$ cat src/rtl/door_motor_drv.sv
// door_motor_drv: H-bridge driver placed after the door-control FSM.
// It turns the level-type open/close requests into bridge drive and enforces
// a dead time before any drive starts. A soft-start PWM ramp is applied, and
// a run-time watchdog latches a fault when a run lasts too long.
// Optional feature macro: DOOR_DRV_SOFTSTART_EN. When it is defined, the duty
// ramps up from RAMP_STEP. When it is not defined, drive is at full duty for
// the whole run.
module door_motor_drv #(
  parameter int DEAD_CYCLES     = 16,
  parameter int PWM_BITS        = 8,
  parameter int RAMP_STEP       = 8,
  parameter int TIMEOUT_PERIODS = 1000
) (
  input  logic              clk,
  input  logic              rst_n,
  input  logic              ena,
  input  logic              ma_req,
  input  logic              mc_req,
  input  logic              fault_clr,
  output logic              pwm_a,
  output logic              pwm_c,
  output logic              busy,
  output logic              fault,
  output logic [PWM_BITS:0] duty
);

  typedef enum logic [2:0] {IDLE, DEAD, RUN_A, RUN_C, FAULT} state_t;

  localparam int DCW = (DEAD_CYCLES > 1) ? $clog2(DEAD_CYCLES) : 1;
  localparam logic [DCW-1:0]      DCNT_LAST = DCW'(DEAD_CYCLES - 1);
  localparam logic [PWM_BITS-1:0] PCNT_MAX  = '1;
  localparam logic [PWM_BITS:0]   DUTY_FULL = {1'b1, {PWM_BITS{1'b0}}};
  localparam logic [15:0]         TCNT_LAST = 16'(TIMEOUT_PERIODS - 1);

`ifdef DOOR_DRV_SOFTSTART_EN
  localparam logic [PWM_BITS+1:0] STEP_W     = (PWM_BITS + 2)'(RAMP_STEP);
  localparam logic [PWM_BITS:0]   DUTY_START = STEP_W[PWM_BITS:0];
`else
  localparam logic [PWM_BITS:0]   DUTY_START = DUTY_FULL;
`endif

  state_t              state, state_n;
  logic                dir_c, dir_c_n;
  logic [DCW-1:0]      dcnt, dcnt_n;
  logic [PWM_BITS-1:0] pcnt, pcnt_n;
  logic [PWM_BITS:0]   duty_q, duty_n;
  logic [15:0]         tcnt, tcnt_n;
  logic                own_req, other_req;

`ifdef DOOR_DRV_SOFTSTART_EN
  logic [PWM_BITS+1:0] duty_sum;
  logic [PWM_BITS:0]   duty_ramp;

  // Next ramp value: add one step and saturate at 100 % duty.
  always_comb begin
    duty_sum  = {1'b0, duty_q} + STEP_W;
    duty_ramp = duty_q;
    if (duty_sum > {1'b0, DUTY_FULL}) begin
      duty_ramp = DUTY_FULL;
    end else begin
      duty_ramp = duty_sum[PWM_BITS:0];
    end
  end
`endif

  // State and datapath registers; a low ena freezes everything.
  always_ff @(posedge clk or negedge rst_n) begin
    if (!rst_n) begin
      state  <= IDLE;
      dir_c  <= 1'b0;
      dcnt   <= '0;
      pcnt   <= '0;
      duty_q <= '0;
      tcnt   <= '0;
    end else if (ena) begin
      state  <= state_n;
      dir_c  <= dir_c_n;
      dcnt   <= dcnt_n;
      pcnt   <= pcnt_n;
      duty_q <= duty_n;
      tcnt   <= tcnt_n;
    end
  end

  // Next-state logic. The conflict check comes first and overrides everything else.
  always_comb begin
    state_n   = state;
    dir_c_n   = dir_c;
    dcnt_n    = dcnt;
    pcnt_n    = pcnt;
    duty_n    = duty_q;
    tcnt_n    = tcnt;
    own_req   = dir_c ? mc_req : ma_req;
    other_req = dir_c ? ma_req : mc_req;

    if (ma_req && mc_req) begin
      state_n = FAULT;
      dcnt_n  = '0;
      pcnt_n  = '0;
      duty_n  = '0;
      tcnt_n  = '0;
    end else begin
      case (state)
        IDLE: begin
          if (ma_req != mc_req) begin
            state_n = DEAD;
            dir_c_n = mc_req;
            dcnt_n  = '0;
          end
        end
        DEAD: begin
          if (!own_req) begin
            state_n = IDLE;
            dcnt_n  = '0;
          end else if (dcnt == DCNT_LAST) begin
            state_n = dir_c ? RUN_C : RUN_A;
            dcnt_n  = '0;
            pcnt_n  = '0;
            duty_n  = DUTY_START;
            tcnt_n  = '0;
          end else begin
            dcnt_n = dcnt + DCW'(1);
          end
        end
        RUN_A, RUN_C: begin
          if (pcnt == PCNT_MAX && tcnt == TCNT_LAST) begin
            state_n = FAULT;
            pcnt_n  = '0;
            duty_n  = '0;
            tcnt_n  = '0;
          end else if (!own_req || other_req) begin
            state_n = IDLE;
            pcnt_n  = '0;
            duty_n  = '0;
            tcnt_n  = '0;
          end else begin
            pcnt_n = pcnt + PWM_BITS'(1);
            if (pcnt == PCNT_MAX) begin
              tcnt_n = tcnt + 16'd1;
`ifdef DOOR_DRV_SOFTSTART_EN
              duty_n = duty_ramp;
`endif
            end
          end
        end
        FAULT: begin
          if (fault_clr && !ma_req && !mc_req) begin
            state_n = IDLE;
          end
        end
        default: begin
          state_n = IDLE;
          pcnt_n  = '0;
          duty_n  = '0;
          tcnt_n  = '0;
          dcnt_n  = '0;
        end
      endcase
    end
  end

  // Output decode. It uses registered values only, so the bridge pins never glitch on inputs.
  always_comb begin
    pwm_a = (state == RUN_A) && ({1'b0, pcnt} < duty_q);
    pwm_c = (state == RUN_C) && ({1'b0, pcnt} < duty_q);
    busy  = (state == DEAD) || (state == RUN_A) || (state == RUN_C);
    fault = (state == FAULT);
    duty  = duty_q;
  end

endmodule

$ cat config.mk
export PLATFORM = ihp-sg13g2
export DESIGN_NAME = door_motor_drv
export DESIGN_NICKNAME = d
export VERILOG_FILES = /design/src/rtl/door_motor_drv.sv
export SDC_FILE = /design/constraint.sdc
export NUM_CORES = 1
export LEC_CHECK = 0
export BUFFER_PORTS_ARGS = -buffer_cell sg13g2_buf_2
export CAP_MARGIN = 20
export CORE_UTILIZATION = 61
export DETAILED_ROUTE_END_ITERATION = 10
export GPL_TIMING_DRIVEN = 0
export PLACE_DENSITY = 0.83
export SETUP_SLACK_MARGIN = 0.1
export SLEW_MARGIN = 10
export SYNTH_ARGS = -nofsm -noshare
export SYNTH_HDL_FRONTEND = slang
export SYNTH_SLANG_ARGS = --single-unit
$ cat constraint.sdc
create_clock -name clk -period 3.2 [get_ports clk]
set_clock_uncertainty 0.1 [all_clocks]
set_input_delay 0.64 -clock clk [delete_from_list [all_inputs] [get_ports clk]]
set_output_delay 0.64 -clock clk [all_outputs]
set_load 0.01 [all_outputs]
==> run metrics, run 1 <==
wire length of the first global-routing pass 13.88 mm; placeable core area between 6000 and 7000 sq um; clock period minus final worst setup slack 2.180 ns; sum of routed wire length over all layers approximately 8.7 mm; number of clock sinks seen by CTS 33; count of distinct cell types in the synthesized netlist 31; number of non-filler instances in the completed layout roughly 340; routed via count ~2500; routed wire length per instance between 20 and 30 um; register bit total from synthesis 33; worst skew pair latency 0.23 ns; Cells on Worst Hold Path 2; CTS tree done; Worst Setup End Kind flip-flop; outcome completed; total of warnings raised by yosys 1; total design power about 1.1 mW; global-route usage over all layers 0.08930; final sum of negative setup slack 0 ns; Resized Gates After CTS 0; Crit Path Class primary input to flip-flop; final number of hold-violating endpoints 0; required time of the worst setup path around 3.2 ns; Slew @ Worst Pin about 0.55 ns; Sequential Area between 1500 and 2000 sq um; pins over their fanout limit 0; total clock buffers created by CTS 9; number of H-tree levels 3; part of the Yosys area used for sequential elements 0.3925; synthesized area divided by synthesized cell count approximately 14 sq um; top library cells by usage in the layout, fill and taps aside sg13g2_buf_1, sg13g2_dfrbpq_1, sg13g2_o21ai_1; cell occurring most often along the worst timing path sg13g2_buf_1; vertical die dimension between 100 and 150 um; fraction of the core area covered by cells at the end of the flow 0.7062; unrepaired setup endpoints after global routing false; power density over the cells around 230 nW/um^2; detailed-placement wirelength estimate 6.424 mm; total congestion overflow 0; ANT cells 0; Setup WS pre-CTS ~0.9 ns; average via count per standard cell around 7.2; startpoint type of the worst setup path primary input; Total Die Area 13730 sq um; Root Buffer sg13g2_buf_4; worst hold slack 0.2226 ns; # fillers roughly 320; share of the clock period used by the worst path after layout 0.6811; achievable frequency between 0.4 and 0.5 GHz; effective utilization at floorplan 0.6359; number of DRC violations after detailed-routing iteration 0 194; weighted congestion reported at the end of routability-driven placement 0.4759; Die Wd between 100 and 150 um; crit-path max cell delay 0.24 ns; Placed Instances 328; count of unresolved DRC violations after routing 0; path category of the worst min-delay check flip-flop to flip-flop; final design instance area without fill between 4000 and 5000 sq um; clock input transition at the sequential cells of the worst setup and hold paths ~0.040 ns; count of buffers added by post-CTS timing repair for setup 0; static leakage 137.1 nW; cell depth of the worst flop-to-flop path 10; area of combinational cells with multiple inputs 2246 sq um; number of nets in the final layout approximately 350; Placement Rows 21; Final setup violation count 0; number of I/O port buffers 10; number of tap cells inserted 0; I/O pin total 19; Slowest-stage cell, CP sg13g2_nor2_1; number of buffers on the longest clock path 2; vias in the first global route 2294; fraction of final layout cells sized beyond drive strength 1 0.07849; number of slew-limit violations in the final report 0; Final WS setup roughly 1.0 ns; number of antenna-violating nets in the routed design 0; antenna violations before repair 0; biggest fanout along the worst timing path 8; most common library cell in the layout ignoring fill and taps sg13g2_buf_1; Largest delay share family, worst path simple AND/OR/NAND/NOR gates; TritonRoute pass-1 iters 4; number of buffers inserted for hold repair after clock tree synthesis 0; placed cell areas 4405 sq um; cell-by-cell trace of the critical path buf_2, buf_1, nor2b_1, a22oi_1, buf_1, nor2_1, buf_1, buf_1, nand4_1, nand3_1; Post-Syn Area about 4100 sq um; count of max-cap constraint violations 0; Arr. time, crit path around 2.2 ns; prevailing post-synth register cell sg13g2_dfrbpq_1; largest net degree at the start of global routing 9; sum of buffers and inverters on the critical path 5; synthesized netlist cell count ~290; area growth from synthesis to layout 11.06%; worst vdd ir 0.002213 V; worst slew margin relative to its limit 0.7820; stages on the worst setup path 10
-- flip-flops by register name, indices dropped and copies added, names as in the netlist --
name	flops
dir_c	1
dcnt	4
tcnt	16
duty	1
pcnt	8
state	3
-- worst register-to-register path: cells and delay by family (launching register included) --
family        cells  stage delay, ns
flops             1            0.17
buf+inv           6            0.87
simple gates      4            0.63
-- cells in the mapped netlist, drive strengths merged (7+ instances only) --
cell	n	area, sq um
and2	9	81.65
nand2	20	148.8
nor2	17	123.4
dfrbpq	33	1617
a221oi	12	174.2
and4	7	103.4
buf	20	161.5
nand3b	8	101.6
o21ai	31	281.2
nand3	30	272.2
nand4	14	152.4
inv	16	87.09
nor4	10	130.6
nor3	18	177.8
a22oi	10	108.5
a21oi	14	127.0
-- layout make-up --
type | instances | area share
buffer | 20 | 0.03530
clock buffer | 9 | 0.02856
clock inverter | 7 | 0.008330
inverter | 16 | 0.01904
multi-input combinational | 221 | 0.4911
sequential | 33 | 0.3534
tie | 8 | 0.01269
timing repair buffer | 30 | 0.05157
-- final timing paths --
kind	startpoint	endpoint	slack [ns]
max	ma_req	tcnt[6]	1.02
min	tcnt[15]	tcnt[15]	0.22
max reg2reg	state[2]	tcnt[6]	1.32
min reg2reg	tcnt[15]	tcnt[15]	0.22
max in group asynchronous	rst_n	pcnt[1]	1.75
min in group asynchronous	rst_n	tcnt[8]	0.69
-- cell families after synthesis --
| kind of cell | after synthesis | synth area share |
|---|---|---|
| AND/OR/NAND/NOR | 147 | 0.3520 |
| AO/OA/AOI/OAI | 71 | 0.1801 |
| buffers and inverters | 36 | 0.06036 |
| flip-flops | 33 | 0.3925 |
| multiplexers | 3 | 0.01322 |
| other | 1 | 0.001762 |
-- layer usage --
layer	part of all wire	GRT usage	wire length, um
Metal5	0.0042	0	36
Metal4	0.075	0.002781	652
Metal3	0.45	0.1373	3917
Metal2	0.47	0.2294	4056
-- power breakdown --
group | switching, mW | internal (mW)
logic | 0.158 | 0.0835
registers | 0.0194 | 0.596
clock network | 0.105 | 0.109
total | 0.282 | 0.789
Power figures use the tool's default switching activity.
==> run 2, diff against run 1 <==
--- a/config.mk
+++ b/config.mk
@@ -7,10 +7,10 @@
 export LEC_CHECK = 0
 export BUFFER_PORTS_ARGS = -buffer_cell sg13g2_buf_2
 export CAP_MARGIN = 20
-export CORE_UTILIZATION = 61
+export CORE_UTILIZATION = 55
 export DETAILED_ROUTE_END_ITERATION = 10
 export GPL_TIMING_DRIVEN = 0
-export PLACE_DENSITY = 0.83
+export PLACE_DENSITY = 0.79
 export SETUP_SLACK_MARGIN = 0.1
 export SLEW_MARGIN = 10
 export SYNTH_ARGS = -nofsm -noshare
==> constraint.sdc (replaced) <==
create_clock -name clk -period 2 [get_ports clk]
set_clock_uncertainty 0.1 [all_clocks]
set_input_delay 0.4 -clock clk [delete_from_list [all_inputs] [get_ports clk]]
set_output_delay 0.4 -clock clk [all_outputs]
set_load 0.01 [all_outputs]
==> run metrics, run 2 (synthesized netlist as in run 1, its figures left out) <==
outcome completed; Worst Setup End Kind flip-flop; Cells on Worst Hold Path 1; Placement Rows 22; path category of the worst min-delay check flip-flop to flip-flop; number of clock sinks seen by CTS 33; static leakage around 180 nW; effective utilization at floorplan 0.5764; vias in the first global route between 2000 and 2500; detailed-placement wirelength estimate between 6 and 7 mm; total congestion overflow 0; Slew @ Worst Pin 0.5127 ns; top library cells by usage in the layout, fill and taps aside sg13g2_buf_1, sg13g2_dfrbpq_1, sg13g2_o21ai_1; pins over their fanout limit 0; Metal2 wire length ~4.1 mm; hold path startpoint pcnt[6]; biggest fanout along the worst timing path 8; routed via count around 2400; final number of hold-violating endpoints 0; Root Buffer sg13g2_buf_4; count of buffers added by post-CTS timing repair for setup 0; count of unresolved DRC violations after routing 0; area growth from synthesis to layout 11.15%; Final setup violation count 0; worst slew margin relative to its limit 0.7955; register containing the most flip-flops in the final layout tcnt; global-route usage over all layers 0.08726; total clock buffers created by CTS 9; max reg flops 16; wire length of the first global-routing pass 14.35 mm; worst vdd ir between 0.002 and 0.003 V; switching share of power 0.2620; TritonRoute pass-1 iters 4; average via count per standard cell ~7; clock power share 0.205; reg2reg setup slack about 0.23 ns; antenna violations before repair 0; Setup WS pre-CTS -0.06675 ns; Resized Gates After CTS 0; worst skew pair latency ~0.23 ns; vertical die dimension between 100 and 150 um; Slowest-stage cell, CP sg13g2_nor4_2; routed wire length per instance 25.10 um; number of nets in the final layout around 350; top routing layer in use Metal5; clock input transition at the sequential cells of the worst setup and hold paths around 0.04 ns; Largest delay share family, worst path simple AND/OR/NAND/NOR gates; required time of the worst setup path about 2 ns; # fillers approximately 390; sum of routed wire length over all layers between 8 and 9 mm; largest registers ranked by flip-flop count tcnt: 16 flops, pcnt: 8 flops, dcnt: 4 flops; switching power total between 0.4 and 0.5 mW; startpoint type of the worst setup path primary input; placeable core area slightly above 7000 sq um; combinational cell fraction of total power 0.220; Metal3 Wirelength ~4 mm; number of DRC violations after detailed-routing iteration 0 between 150 and 200; count of max-cap constraint violations 0; number of tap cells inserted 0; achievable frequency ~0.55 GHz; number of H-tree levels 3; cell-by-cell trace of the critical path buf_2, buf_1, and2_1, o21ai_1, buf_1, buf_1, nor4_2, nand4_1, o21ai_1; number of buffers inserted for hold repair after clock tree synthesis 0; Cell Int Power ~1.3 mW; CTS tree done; worst r2r src pcnt[0]; I/O pin total 19; number of slew-limit violations in the final report 0; crit-path max cell delay about 0.37 ns; ANT cells 0; final sum of negative setup slack 0 ns; clock period minus final worst setup slack roughly 1.8 ns; fraction of final layout cells sized beyond drive strength 1 0.08140; number of I/O port buffers 10; number of buffers on the longest clock path 2; power density over the cells ~370 nW/um^2; number of antenna-violating nets in the routed design 0; cell occurring most often along the worst timing path sg13g2_buf_1; share of the clock period used by the worst path after layout 0.9025; share of total power in sequential cells 0.575; Arr. time, crit path 1.81 ns; worst r2r dst tcnt[11]; sum of buffers and inverters on the critical path 4; cell depth of the worst flop-to-flop path 5; weighted congestion reported at the end of routability-driven placement roughly 0.5; unrepaired setup endpoints after global routing false; Die Wd between 100 and 150 um; worst hold endpoint pcnt[6]; largest net degree at the start of global routing 9; Final WS setup 0.1950 ns; Crit Path Class primary input to flip-flop; Total Die Area 14770 sq um; most common library cell in the layout ignoring fill and taps sg13g2_buf_1; routed length on Metal4 527 um
run 2: worst max path at each step:
stage / end / cells past startpoint / slack (ns) / start
3_5_place_dp: tcnt[6] / 10 / -0.07 / ma_req
3_3_place_gp: pcnt[7] / 8 / 0.15 / ma_req
6_report: tcnt[11] / 9 / 0.19 / ma_req
4_1_cts: tcnt[14] / 10 / 0.17 / ma_req
2_1_floorplan: pcnt[7] / 7 / 0.55 / ma_req
5_1_grt: state[2] / 7 / 0.10 / tcnt[0]
run 2: final cells by class:
class | count | area (sq um) | share of cell area
buffer | 20 | 161.5 | 0.03528
clock buffer | 9 | 130.6 | 0.02854
clock inverter | 7 | 38.10 | 0.008323
inverter | 16 | 87.09 | 0.01902
multi-input combinational | 221 | 2250 | 0.4915
sequential | 33 | 1617 | 0.3532
tie | 8 | 58.06 | 0.01268
timing repair buffer | 30 | 235.9 | 0.05153
run 2: power by group through the flow:
stage | combinational (mW) | sequential (mW) | clock [mW]
after floorplan | 0.247 | 0.987 | 0
after global placement | 0.341 | 0.993 | 0
after detailed placement | 0.369 | 0.994 | 0
after CTS | 0.370 | 0.983 | 0.358
after global routing | 0.418 | 0.988 | 0.388
final | 0.377 | 0.984 | 0.350
run 2: metal layers:
| metal | vias to the layer above | track usage |
|---|---|---|
| Metal1 | 1203 | - |
| Metal2 | 1089 | 0.2123 |
| Metal3 | 112 | 0.1445 |
| Metal4 | 9 | 0 |
| Metal5 | - | 0 |
run 2: through the flow:
step / power (mW) / hold WS [ns] / cell area (sq um) / instances / util
after floorplan: 1.234 / 0.1831 / 4169 / 298 / -
after global placement: 1.334 / 0.2008 / 4260 / 308 / 0.5962
after detailed placement: 1.363 / 0.2063 / 4405 / 328 / 0.6166
after CTS: 1.711 / 0.2341 / 4574 / 344 / 0.6402
after global routing: 1.794 / 0.2555 / 4578 / 344 / 0.6407
final: 1.710 / 0.2326 / 4578 / 344 / 0.6407
run 2: worst register-to-register path, stage by stage (launching register included):
cell	delay, ns
sg13g2_dfrbpq_1	0.25
sg13g2_and4_2	0.23
sg13g2_nand4_1	0.38
sg13g2_nor4_2	0.43
sg13g2_nand4_1	0.20
sg13g2_o21ai_1	0.06
==> run 3, diff against run 2 <==
--- a/config.mk
+++ b/config.mk
@@ -7,10 +7,12 @@
 export LEC_CHECK = 0
 export BUFFER_PORTS_ARGS = -buffer_cell sg13g2_buf_2
 export CAP_MARGIN = 20
+export CORE_ASPECT_RATIO = 0.9
 export CORE_UTILIZATION = 55
 export DETAILED_ROUTE_END_ITERATION = 10
 export GPL_TIMING_DRIVEN = 0
 export PLACE_DENSITY = 0.79
+export REMOVE_ABC_BUFFERS = 1
 export SETUP_SLACK_MARGIN = 0.1
 export SLEW_MARGIN = 10
 export SYNTH_ARGS = -nofsm -noshare
==> run metrics, run 3 (synthesized netlist as in run 1, its figures left out) <==
outcome completed; number of I/O port buffers 10; Root Buffer sg13g2_buf_4; Metal2 wire length about 4.2 mm; worst r2r src pcnt[2]; cell occurring most often along the worst timing path sg13g2_nand4_1; routed wire length per instance roughly 26 um; I/O pin total 19; number of non-filler instances in the completed layout between 300 and 400; number of nets in the final layout roughly 340; Slew @ Worst Pin between 0.4 and 0.5 ns; number of clock sinks seen by CTS 33; final design instance area without fill roughly 4500 sq um; placeable core area between 7000 and 8000 sq um; most common library cell in the layout ignoring fill and taps sg13g2_dfrbpq_1; Die Wd 126.2 um; count of max-cap constraint violations 0; Final setup violation count 0; worst vdd ir around 0.0037 V; largest net degree at the start of global routing 9; final sum of negative setup slack 0 ns; pins over their fanout limit 0; ANT cells 0; worst slew margin relative to its limit 0.8308; average via count per standard cell 7.078; total congestion overflow 0; # fillers approximately 400; Slowest-stage cell, CP sg13g2_nor4_2; Arr. time, crit path between 1.5 and 2 ns; worst skew pair latency about 0.23 ns; effective utilization at floorplan 0.5719; static leakage between 150 and 200 nW; share of the clock period used by the worst path after layout 0.8663; Largest delay share family, worst path simple AND/OR/NAND/NOR gates; clock input transition at the sequential cells of the worst setup and hold paths 0.04 ns; Metal3 Wirelength about 4 mm; biggest fanout along the worst timing path 7; cell-by-cell trace of the critical path and4_2, nand4_1, nor4_2, nand4_1, o21ai_1; number of buffers inserted for hold repair after clock tree synthesis 0; sum of routed wire length over all layers just under 9 mm; top library cells by usage in the layout, fill and taps aside sg13g2_dfrbpq_1, sg13g2_o21ai_1, sg13g2_nand3_1, sg13g2_buf_1, sg13g2_inv_1; number of tap cells inserted 0; crit-path max cell delay about 0.4 ns; count of unresolved DRC violations after routing 0; achievable frequency 0.5772 GHz; number of DRC violations after detailed-routing iteration 0 214; hold path startpoint tcnt[0]; detailed-placement wirelength estimate approximately 6.5 mm; CTS tree done; path category of the worst min-delay check flip-flop to flip-flop; TritonRoute pass-1 iters 4; final number of hold-violating endpoints 0; routed length on Metal4 approximately 670 um; number of H-tree levels 3; sum of buffers and inverters on the critical path 0; startpoint type of the worst setup path flip-flop; max reg flops 16; wire length of the first global-routing pass approximately 14 mm; Final WS setup about 0.27 ns; register containing the most flip-flops in the final layout tcnt; routed via count ~2400; CP Launch Point pcnt[2]; Worst Setup End Kind flip-flop; Total Die Area ~15000 sq um; placed cell areas around 4300 sq um; fraction of final layout cells sized beyond drive strength 1 0.08358; vertical die dimension about 120 um; total clock buffers created by CTS 9; vias in the first global route around 2300; global-route usage over all layers 0.08637; Placement Rows 21; Placed Instances ~320; weighted congestion reported at the end of routability-driven placement around 0.5; clock period minus final worst setup slack 1.733 ns; power density over the cells approximately 380 nW/um^2; required time of the worst setup path approximately 2.0 ns; antenna violations before repair 0; largest registers ranked by flip-flop count tcnt: 16 flops, pcnt: 8 flops, dcnt: 4 flops; unrepaired setup endpoints after global routing false; number of antenna-violating nets in the routed design 0; number of slew-limit violations in the final report 0; Setup WS pre-CTS -0.01041 ns; Crit Path Class flip-flop to flip-flop; number of buffers on the longest clock path 2; area growth from synthesis to layout 9.339%
run 3: cell count changes in the layout (fill, tap and decap cells not counted):
cell / change
sg13g2_buf_1: -9
sg13g2_buf_4: +1
sg13g2_buf_8: -1
run 3: cell type report:
cell class	instances	area (sq um)	area share
inverters	16	87.09	0.01934
repair buffers	41	323.0	0.07172
clock buffers	9	130.6	0.02901
flip-flops and latches	33	1617	0.3590
multi-input cells	221	2250	0.4996
clock inverters	7	38.10	0.008461
tie cells	8	58.06	0.01289
run 3: what timing repair did:
action	CTS	global route
gates resized for setup	0	1
hold endpoints to repair	0	0
setup buffers	0	4
setup endpoints to repair	0	3
run 3: through the flow:
stage | hold slack, ns | power (mW) | utilization
2_1_floorplan | 0.1831 | 1.217 | -
3_3_place_gp | 0.2041 | 1.321 | 0.5692
3_5_place_dp | 0.2079 | 1.359 | 0.5964
4_1_cts | 0.2214 | 1.706 | 0.6198
5_1_grt | 0.2385 | 1.799 | 0.6253
6_report | 0.2231 | 1.714 | 0.6253
run 3: path summary, 6_finish.rpt:
kind                                  to  slack, ns  depth (start not counted)
worst min register to register   tcnt[2]       0.22                          2
max in group asynchronous       state[2]       0.76                          4
worst max-delay path            tcnt[11]       0.27                          5
worst max register to register  tcnt[11]       0.27                          5
worst min-delay path             tcnt[2]       0.22                          2
min in group asynchronous        tcnt[4]       0.43                          2
run 3: where the power goes:
part | internal [mW] | switching [mW] | total (mW)
Sequential | 0.953 | 0.0341 | 0.987
Clock | 0.175 | 0.174 | 0.350
Combinational | 0.131 | 0.246 | 0.376
run 3: layer usage:
metal | vias to the layer above | track usage | share of wire
Metal2 | 1066 | 0.2150 | 0.48
Metal5 | - | 0 | 0.0030
Metal4 | 4 | 0.006043 | 0.076
Metal1 | 1184 | - | -
Metal3 | 117 | 0.1343 | 0.44
run 3: tightest hold or removal path: stages (launching register included):
cell and delay (ns):
sg13g2_dfrbpq_1 0.18, sg13g2_nand3_1 0.04, sg13g2_a22oi_1 0.06
